### src/rtl/cmd_resp_rx_if.sv
// cmd_resp_rx_if: CMD-line response receiver bus.
// master = command/register side (drives pad sample, enable and arm/config),
// slave  = cmd_resp_rx (drives status, payload and error flags).
interface cmd_resp_rx_if;
    logic         clk_en_i;
    logic         cmd_i;
    logic         start_rx_i;
    logic         long_resp_i;
    logic         check_crc_i;
    logic         check_index_i;
    logic [5:0]   expected_index_i;
    logic         busy_o;
    logic         done_o;
    logic [119:0] resp_o;
    logic         timeout_err_o;
    logic         crc_err_o;
    logic         end_bit_err_o;
    logic         index_err_o;

    modport master (
        output clk_en_i, cmd_i, start_rx_i, long_resp_i, check_crc_i,
               check_index_i, expected_index_i,
        input  busy_o, done_o, resp_o, timeout_err_o, crc_err_o,
               end_bit_err_o, index_err_o
    );

    modport slave (
        input  clk_en_i, cmd_i, start_rx_i, long_resp_i, check_crc_i,
               check_index_i, expected_index_i,
        output busy_o, done_o, resp_o, timeout_err_o, crc_err_o,
               end_bit_err_o, index_err_o
    );
endinterface

### src/rtl/cmd_resp_rx.sv
// cmd_resp_rx: SD CMD-line response receiver (48-bit R1/R3/R6/R7, 136-bit R2).
// Waits up to TimeoutCycles enables for a start bit, deserialises the frame
// MSB-first and reports payload plus timeout/CRC/end-bit/index errors.
// Optional feature: define SDHCI_CMD_RX_CRC_EN to build the CRC7 checker;
// otherwise crc_err_o is tied low and check_crc_i is ignored.
module cmd_resp_rx #(
    parameter int unsigned TimeoutCycles = 64
) (
    input  logic          clk_i,
    input  logic          rst_i,
    cmd_resp_rx_if.slave  bus
);

    typedef enum logic [1:0] {IDLE, WAIT_START, RECEIVE, FINISH} state_t;

    state_t       state_q, state_d;
    logic         accept, wait_tick, timeout_hit, start_seen, shift_en, last_bit;
    logic         cfg_long, cfg_check_index;
    logic [5:0]   cfg_index;
    logic [7:0]   wait_q, bit_q;
    logic [126:0] frame_q;
    logic [127:0] next_frame;
    logic         trans_q;
    logic [119:0] resp_q;
    logic         tmo_q, crc_q_err, end_q, idx_q;
    logic         crc_bad;

    // Only the low 128 frame bits are kept; bits 135:128 of an R2 carry no payload.
    assign next_frame = {frame_q, bus.cmd_i};

    // State register.
    always_ff @(posedge clk_i) begin
        if (rst_i) state_q <= IDLE;
        else       state_q <= state_d;
    end

    // Next-state decode, datapath strobes and status outputs.
    always_comb begin
        state_d     = state_q;
        accept      = 1'b0;
        wait_tick   = 1'b0;
        timeout_hit = 1'b0;
        start_seen  = 1'b0;
        shift_en    = 1'b0;
        last_bit    = 1'b0;
        bus.busy_o  = (state_q != IDLE);
        bus.done_o  = (state_q == FINISH);
        case (state_q)
            IDLE: begin
                if (bus.start_rx_i) begin
                    accept  = 1'b1;
                    state_d = WAIT_START;
                end
            end
            WAIT_START: begin
                if (bus.clk_en_i) begin
                    if (!bus.cmd_i) begin
                        start_seen = 1'b1;
                        state_d    = RECEIVE;
                    end else begin
                        wait_tick = 1'b1;
                        if (wait_q + 8'd1 == 8'(TimeoutCycles)) begin
                            timeout_hit = 1'b1;
                            state_d     = FINISH;
                        end
                    end
                end
            end
            RECEIVE: begin
                if (bus.clk_en_i) begin
                    shift_en = 1'b1;
                    if (bit_q == (cfg_long ? 8'd135 : 8'd47)) begin
                        last_bit = 1'b1;
                        state_d  = FINISH;
                    end
                end
            end
            FINISH:  state_d = IDLE;
            default: state_d = IDLE;
        endcase
    end

`ifdef SDHCI_CMD_RX_CRC_EN
    logic [6:0] crc_q;
    logic       cfg_check_crc;
    logic       crc_feed, crc_fb;

    // bit_q is the 0-based position of the bit being sampled.
    assign crc_feed = cfg_long ? (bit_q >= 8'd8 && bit_q <= 8'd127) : (bit_q <= 8'd39);
    assign crc_fb   = bus.cmd_i ^ crc_q[6];
    assign crc_bad  = cfg_check_crc && (crc_q != next_frame[7:1]);

    // Serial CRC7 (x^7+x^3+1) over the payload bits as they arrive.
    always_ff @(posedge clk_i) begin
        if (rst_i) begin
            crc_q         <= '0;
            cfg_check_crc <= 1'b0;
        end else if (accept) begin
            crc_q         <= '0;
            cfg_check_crc <= bus.check_crc_i;
        end else if (shift_en && crc_feed) begin
            crc_q <= {crc_q[5:3], crc_q[2] ^ crc_fb, crc_q[1:0], crc_fb};
        end
    end
`else
    assign crc_bad = 1'b0;
`endif

    // Config latch, counters, shift register and result/flag capture.
    always_ff @(posedge clk_i) begin
        if (rst_i) begin
            cfg_long        <= 1'b0;
            cfg_check_index <= 1'b0;
            cfg_index       <= '0;
            wait_q          <= '0;
            bit_q           <= '0;
            frame_q         <= '0;
            trans_q         <= 1'b0;
            resp_q          <= '0;
            tmo_q           <= 1'b0;
            crc_q_err       <= 1'b0;
            end_q           <= 1'b0;
            idx_q           <= 1'b0;
        end else begin
            if (accept) begin
                cfg_long        <= bus.long_resp_i;
                cfg_check_index <= bus.check_index_i;
                cfg_index       <= bus.expected_index_i;
                wait_q          <= '0;
                bit_q           <= '0;
                frame_q         <= '0;
                trans_q         <= 1'b0;
                resp_q          <= '0;
                tmo_q           <= 1'b0;
                crc_q_err       <= 1'b0;
                end_q           <= 1'b0;
                idx_q           <= 1'b0;
            end
            if (wait_tick)   wait_q <= wait_q + 8'd1;
            if (timeout_hit) tmo_q  <= 1'b1;
            if (start_seen)  bit_q  <= 8'd1;
            if (shift_en) begin
                frame_q <= next_frame[126:0];
                bit_q   <= bit_q + 8'd1;
                // Transmission bit is the second bit on the wire for both lengths.
                if (bit_q == 8'd1) trans_q <= bus.cmd_i;
                // Results are captured with the last bit so they are valid with done_o.
                if (last_bit) begin
                    resp_q    <= cfg_long ? next_frame[127:8] : {88'b0, next_frame[39:8]};
                    end_q     <= trans_q | ~next_frame[0];
                    idx_q     <= cfg_check_index & ~cfg_long & (next_frame[45:40] != cfg_index);
                    crc_q_err <= crc_bad;
                end
            end
        end
    end

    assign bus.resp_o        = resp_q;
    assign bus.timeout_err_o = tmo_q;
    assign bus.crc_err_o     = crc_q_err;
    assign bus.end_bit_err_o = end_q;
    assign bus.index_err_o   = idx_q;

endmodule

### src/flat_wrapper.sv
// flat-port wrapper written by rule: the top's interface ports become plain ports
module cmd_resp_rx_flat 
#(
    parameter int unsigned TimeoutCycles = 64
)
  (clk_i, rst_i, bus_clk_en_i, bus_cmd_i, bus_start_rx_i, bus_long_resp_i, bus_check_crc_i, bus_check_index_i, bus_expected_index_i, bus_busy_o, bus_done_o, bus_resp_o, bus_timeout_err_o, bus_crc_err_o, bus_end_bit_err_o, bus_index_err_o);
  cmd_resp_rx_if bus_i ();
  input  logic clk_i;
  input  logic rst_i;
  input wire logic [$bits(bus_i.clk_en_i)-1:0] bus_clk_en_i;
  input wire logic [$bits(bus_i.cmd_i)-1:0] bus_cmd_i;
  input wire logic [$bits(bus_i.start_rx_i)-1:0] bus_start_rx_i;
  input wire logic [$bits(bus_i.long_resp_i)-1:0] bus_long_resp_i;
  input wire logic [$bits(bus_i.check_crc_i)-1:0] bus_check_crc_i;
  input wire logic [$bits(bus_i.check_index_i)-1:0] bus_check_index_i;
  input wire logic [$bits(bus_i.expected_index_i)-1:0] bus_expected_index_i;
  output wire logic [$bits(bus_i.busy_o)-1:0] bus_busy_o;
  output wire logic [$bits(bus_i.done_o)-1:0] bus_done_o;
  output wire logic [$bits(bus_i.resp_o)-1:0] bus_resp_o;
  output wire logic [$bits(bus_i.timeout_err_o)-1:0] bus_timeout_err_o;
  output wire logic [$bits(bus_i.crc_err_o)-1:0] bus_crc_err_o;
  output wire logic [$bits(bus_i.end_bit_err_o)-1:0] bus_end_bit_err_o;
  output wire logic [$bits(bus_i.index_err_o)-1:0] bus_index_err_o;
  assign bus_i.clk_en_i = bus_clk_en_i;
  assign bus_i.cmd_i = bus_cmd_i;
  assign bus_i.start_rx_i = bus_start_rx_i;
  assign bus_i.long_resp_i = bus_long_resp_i;
  assign bus_i.check_crc_i = bus_check_crc_i;
  assign bus_i.check_index_i = bus_check_index_i;
  assign bus_i.expected_index_i = bus_expected_index_i;
  assign bus_busy_o = bus_i.busy_o;
  assign bus_done_o = bus_i.done_o;
  assign bus_resp_o = bus_i.resp_o;
  assign bus_timeout_err_o = bus_i.timeout_err_o;
  assign bus_crc_err_o = bus_i.crc_err_o;
  assign bus_end_bit_err_o = bus_i.end_bit_err_o;
  assign bus_index_err_o = bus_i.index_err_o;
  cmd_resp_rx #(.TimeoutCycles(TimeoutCycles)) u_core (.clk_i(clk_i), .rst_i(rst_i), .bus(bus_i));
endmodule
### config.mk
export PLATFORM = ihp-sg13g2
export DESIGN_NAME = cmd_resp_rx_flat
export DESIGN_NICKNAME = d
export VERILOG_FILES = /design/src/rtl/cmd_resp_rx_if.sv /design/src/rtl/cmd_resp_rx.sv /design/src/flat_wrapper.sv
export SDC_FILE = /design/constraint.sdc
export NUM_CORES = 1
export LEC_CHECK = 0
export CAP_MARGIN = 20
export CORE_MARGIN = 20
export CORE_UTILIZATION = 50
export CTS_CLUSTER_SIZE = 6
export DETAILED_ROUTE_END_ITERATION = 7
export DONT_BUFFER_PORTS = 1
export PLACE_DENSITY = 0.78
export SYNTH_ARGS = -nofsm -noshare
export SYNTH_HDL_FRONTEND = slang
export SYNTH_SLANG_ARGS = --single-unit
### constraint.sdc
create_clock -name clk_i -period 2.3 [get_ports clk_i]
set_input_delay 0.345 -clock clk_i [delete_from_list [all_inputs] [get_ports clk_i]]
set_output_delay 0.345 -clock clk_i [all_outputs]
set_load 0.03 [all_outputs]
# Word level (Yosys, flattened, before mapping)
# Index checks and enable logic that the tools add are counted.
[word_totals] reg_bits=278 input_bits=14 out_inout_bits=126 elab_cells=88
[classes] addsub=2 n_eq_ne=12 mux=49 n_bitwise=5 reduce_logical=7
[ops] cell="2-to-1 mux 120 bit" count=4
[ops] cell="2-to-1 mux 127 bit" count=2
[ops] cell="2-to-1 mux 8 bit" count=5
[ops] cell="2-to-1 mux 1 bit" count=31
[ops] cell="adder 8 x 1 -> 8 bit, second input constant" count=2
[ops] cell="2-to-1 mux 2 bit" count=6
[ops] cell="equality test 8 x 1 -> 1 bit, second input constant" count=1
[ops] cell="equality test 8 x 7 -> 1 bit, second input constant" count=1
[ops] cell="equality test 8 bit" count=1
[ops] cell="case mux 2 bit (4 select lines)" count=1
[ops] cell="nonzero test 2 bit" count=4
[ops] cell="!= test 2 bit, second input constant" count=3
[ops] cell="!= test 6 bit" count=1
[ops] cell="AND reduction 5 bit" count=1
[ops] cell="equality test 2 bit, second input constant" count=2
[ops] cell="!= test 3 x 2 -> 1 bit, second input constant" count=1
[ops] cell="nonzero test 3 bit" count=1
[ops] cell="AND 1 bit" count=2
[ops] cell="equality test 2 x 1 -> 1 bit, second input constant" count=1
[ops] cell="logical NOT 2 bit" count=1
[ops] cell="!= test 2 x 1 -> 1 bit, second input constant" count=1
[ops] cell="inverter 1 bit" count=2
[ops] cell="bitwise OR 1 bit" count=1

# Logic depth before layout (Yosys ltp)
[logic_depth] depth_word=7 ltp_mapped=11 ltp_nobuf=5

# Worst setup path after synthesis
# OpenSTA, ideal clock, no wires.
[synth_path] path_kind="input -> register" from="input bus_clk_en_i" to="register u_core.resp_q[51], in the netlist u_core.bus.resp_o[51]" setup_time_ns=0.126 arrival_time_ns=1.192 t_required_ns=2.174 setup_slack_ns=0.982 stages=8 path_buffers=3 path_cell_list="nor2b_2 > and4_2 > and4_1 > buf_8 > buf_16 > buf_16 > nand2_1 > o21ai_1"
[synth_between] elab_chain_len=4 elab_cells_between_ends=6 classes_between="mux (6)"
[synth_lines] item="start: declaration" line_no="flat_wrapper.sv:10" text="input wire logic [$bits(bus_i.clk_en_i)-1:0] bus_clk_en_i;"
[synth_lines] item="2-to-1 mux 1 bit" line_no="cmd_resp_rx.sv:70" text="if (bus.clk_en_i) begin"
[synth_lines] item="2-to-1 mux 1 bit" line_no="cmd_resp_rx.sv:48" text="case (state_q)"
[synth_lines] item="2-to-1 mux 120 bit" line_no="cmd_resp_rx.sv:148" text="if (last_bit) begin"
[synth_lines] item="2-to-1 mux 120 bit *" line_no="cmd_resp_rx.sv:142" text="if (shift_en) begin"
[synth_lines] item="end signal: assignment" line_no="cmd_resp_rx.sv:149" text="resp_q <= cfg_long ? next_frame[127:8] : {88'b0, next_frame[39:8]};"
[synth_lines] item="end: declaration" line_no="cmd_resp_rx.sv:24" text="logic [119:0] resp_q;"
# Mark *: on every way between the ends. The rest lies on a longest branch, timed or not.
# A chain may end at the register's enable or synchronous reset.

# Final worst setup path
[layout_path] from="register u_core.state_q[0]" to="register u_core.resp_q[39], in the netlist u_core.bus.resp_o[39]"
[layout_between] elab_chain_len=5 elab_cells_between_ends=8 classes_between="eq/ne (1); mux (6); reduce/logical (1)"
[layout_lines] item="start: declaration" line_no="cmd_resp_rx.sv:16" text="state_t state_q, state_d;"
[layout_lines] item="start signal: assignment" line_no="cmd_resp_rx.sv:34" text="else state_q <= state_d;"
[layout_lines] item="logical NOT 2 bit" line_no="cmd_resp_rx.sv:48"
[layout_lines] item="2-to-1 mux 1 bit" line_no="cmd_resp_rx.sv:48"
[layout_lines] item="2-to-1 mux 120 bit" line_no="cmd_resp_rx.sv:125" text="if (accept) begin"
[layout_lines] item="2-to-1 mux 120 bit" line_no="cmd_resp_rx.sv:148"
[layout_lines] item="2-to-1 mux 120 bit *" line_no="cmd_resp_rx.sv:142"
# Marks and branches as above.

==> impl_metrics.json <==
{
  "clock_power_share": 0.414,
  "clkSlewWorstSetupHoldPaths_ns": 0.02,
  "critical_path_peak_fanout": 8,
  "cell_area_synth_um2": 21600,
  "final_cell_area_um2": 25400,
  "dpl_cell_area_um2": 23000,
  "clockBufferDepth": 3,
  "post_synth_xor_area_fraction": 0.00605,
  "die_x_um": 248,
  "timing.max_slew.rel_slack": 0.802,
  "drt-initial-drc-count": 510,
  "synth_cells": 1146,
  "syn_avg_cell_area_um2": 18.9,
  "skew_ns": 0.00672,
  "worst-slew-pin-transition_ns": 0.495,
  "std_cell_rows": 54,
  "io_buffer_count": 0,
  "fillcell_total": 2071,
  "finalWeightedCongestion": 0.516,
  "final_util": 0.599,
  "crit_chain": "buf_1 > nor2b_2 > and4_2 > nand2b_2 > nand3_1 > buf_4 > buf_1 > o21ai_1",
  "synth.distinct_cells": 34,
  "synth_mux_area_frac": 0.00168,
  "drive_gt1_frac": 0.0517,
  "vias": 8333,
  "number_of_hold_violations_in_the_final_report": 0,
  "hold_buffer_count_at_cts": 0,
  "run_status": "finished, final reports clean",
  "start_util": 0.510,
  "antenna_found_initial": 0,
  "synthMostInstantiatedCell": "dfrbpq_1",
  "synth.ff_latch_count": 278,
  "cpPeakStageDelay_ns": 0.43,
  "worst-endpoint-arrival_ns": 1.91,
  "setup_viol": 0,
  "worstPathRequired_ns": 2.47,
  "worst_path_dominant_cell_family": "simple AND/OR/NAND/NOR gates",
  "setup_total_negative_slack_ns": 0,
  "grt_max_degree": 188,
  "synthFlopType": "dfrbpq_1",
  "grt_util_all_layers": 0.0766,
  "tritoncts": "done",
  "nature_of_the_critical_path_startpoint": "flop",
  "power.share.sequential": 0.567,
  "dieArea_um2": 61400,
  "crit_path_frequent_cell": "buf_1",
  "tap_cells": 0,
  "max_frequency_mhz": 574,
  "yosys.area.top_type": "dfrbpq_1",
  "grt_total_ovfl": 0,
  "power.share.combinational": 0.019,
  "post-route-drc-count": 0,
  "drv_cap": 0,
  "max_fanout_violation_count": 0,
  "yosys_warnings": 1,
  "core_area_um2": 42300,
  "power.density_nw_per_um2": 457,
  "wirelength_um": 35800,
  "power.internal_w": 0.00991,
  "first_pass_iters": 5,
  "chipHeight_um": 248,
  "ant_nets": 0,
  "timing_worst_setup_path_type": "flop to flop",
  "tritoncts.num_buffers": 56,
  "cts_repair_resize_count": 0,
  "clk-insertion-delay-late_ns": 0.31,
  "crit_start": "u_core.state_q[0]",
  "post-cts-setup-buffer-count": 0,
  "min-delay-path-class": "input port to flop",
  "ir_drop_uv": 10200,
  "avgViaCountPerCell": 5.60,
  "first_pass_grt_wire_length_um": 56900,
  "power.share.switching": 0.145,
  "rr_startpoint": "u_core.state_q[0]",
  "critical_path.n_buffers_inverters": 3,
  "grt_pass1_vias": 8608,
  "syn2layout_area_growth_pct": 17.4,
  "power_w": 0.0116,
  "netlist_top_cells_area": "dfrbpq_1 (63%), a22oi_1 (6.6%), nor2_1 (4.9%), nand2_1 (4.8%), o21ai_1 (4.1%)",
  "synth_simple_gate_area_share": 0.139,
  "net-switching-power_w": 0.00169,
  "start_point_of_the_worst_hold_path": "rst_i",
  "min_period_over_period": 0.757,
  "diodes": 0,
  "p_leak_nw": 1210,
  "crit_path_top_delay_cell": "nand3_1",
  "clock_tree.htree_level_count": 3,
  "finalCriticalPeriod_ns": 1.74,
  "cp-end-kind": "flop",
  "leading_cell_types_by_count_after_synthesis": "dfrbpq_1 (278), nor2_1 (145), nand2_1 (143)",
  "synth_sequential_area_ratio": 0.631,
  "slew_viol_final": 0,
  "dp_hpwl_um": 25900,
  "num-nets-final": 1502,
  "wl_per_cell_um": 24.1,
  "io_pins": 140,
  "setup_repair_after_global_routing_missed_its_margin": "no",
  "dominant_combinational_cell_family_by_area_after_synthesis": "simple AND/OR/NAND/NOR gates",
  "hold-worst-slack_ns": 0.104,
  "cts_sinks": 278,
  "cts_root_buf": "buf_8",
  "synth_top_cell_area_share": 0.631,
  "synth_compound_gate_area_share": 0.134
}
area by class of cell:
type | count | area, µm² | share of cell area
sequential | 278 | 13600 | 0.537
multi-input combinational | 681 | 6050 | 0.239
clock buffer | 57 | 2390 | 0.0942
tie | 278 | 2020 | 0.0795
timing repair buffer | 99 | 767 | 0.0303
inverter | 94 | 512 | 0.0202
clock inverter | 1 | 10.9 | 0.000429
routing by layer:
metal,GRT usage,vias up,routed length (µm)
Metal5,0,-,0
Metal3,0.118,161,15400
Metal2,0.197,3688,19700
Metal4,0,0,683
Metal1,-,4484,-
metrics by stage:
| step | worst slack [ns] | std cells |
|---|---|---|
| global route | 0.301 | 1488 |
| finish | 0.558 | 1488 |
| CTS | 0.470 | 1488 |
| floorplan | 0.982 | 1423 |
| global placement | 0.495 | 1430 |
| detailed placement | 0.473 | 1430 |
worst paths after layout:
check / to / slack (ns) / cells past startpoint
setup / recovery: u_core.bus.resp_o[39] / 0.56 / 8
hold / removal: u_core.cfg_index[1] / 0.10 / 1
setup reg to reg: u_core.bus.resp_o[39] / 0.56 / 8
hold reg to reg: u_core.bus.resp_o[84] / 0.30 / 2
placed cells by master, fill, tap and decap left out, types with 4 or more instances in the layout:
master | synthesis | final
nor4_1 | 4 | 4
nor3_1 | 9 | 9
o21ai_1 | 97 | 97
a21oi_1 | 58 | 58
a22oi_1 | 131 | 131
buf_16 | 8 | 48
nand3b_1 | 4 | 4
xnor2_1 | 6 | 6
nand3_1 | 41 | 41
nand2b_1 | 5 | 5
buf_2 | 27 | 5
inv_1 | 94 | 94
nand4_1 | 6 | 6
tiehi | 1 | 278
nor2_1 | 145 | 145
buf_1 | 29 | 91
dfrbpq_1 | 278 | 278
nand2_2 | 6 | 6
nand2_1 | 143 | 143
buf_8 | 21 | 11
and2_1 | 8 | 8
logic make-up (layout without fill, tap and decap cells):
| group | Yosys count | in the layout |
|---|---|---|
| AO/OA/AOI/OAI | 290 | 290 |
| XOR/XNOR | 9 | 9 |
| buffers and inverters | 186 | 251 |
| flip-flops | 278 | 278 |
| multiplexers | 2 | 2 |
| other | 1 | 278 |
| AND/OR/NAND/NOR | 380 | 380 |
registers in the layout (all words and copies together) (netlist names):
name	flops
u_core.wait_q	8
u_core.bus.end_bit_err_o	1
u_core.bus.index_err_o	1
u_core.trans_q	1
u_core.state_q	2
u_core.bus.crc_err_o	1
u_core.cfg_long	1
u_core.frame_q	127
u_core.bit_q	8
u_core.cfg_check_index	1
u_core.bus.timeout_err_o	1
u_core.cfg_index	6
u_core.bus.resp_o	120
power by group through the flow:
stage | Clock, W | Sequential [W] | Combinational [W]
after CTS | 0.00486 | 0.00657 | 0.000208
after detailed placement | 0 | 0.00662 | 0.000207
final | 0.00481 | 0.00657 | 0.000218
after floorplan | 0 | 0.00662 | 0.000230
after global routing | 0.00504 | 0.00657 | 0.000249
after global placement | 0 | 0.00662 | 0.000202
worst register-to-register path: cells and delay by family (launching register included):
| family | cells | stage delay, ns |
|---|---|---|
| flops | 1 | 0.17 |
| compound gates | 1 | 0.14 |
| simple gates | 4 | 0.75 |
| buf+inv | 3 | 0.54 |
No activity file was read; power rests on OpenSTA's default activity.
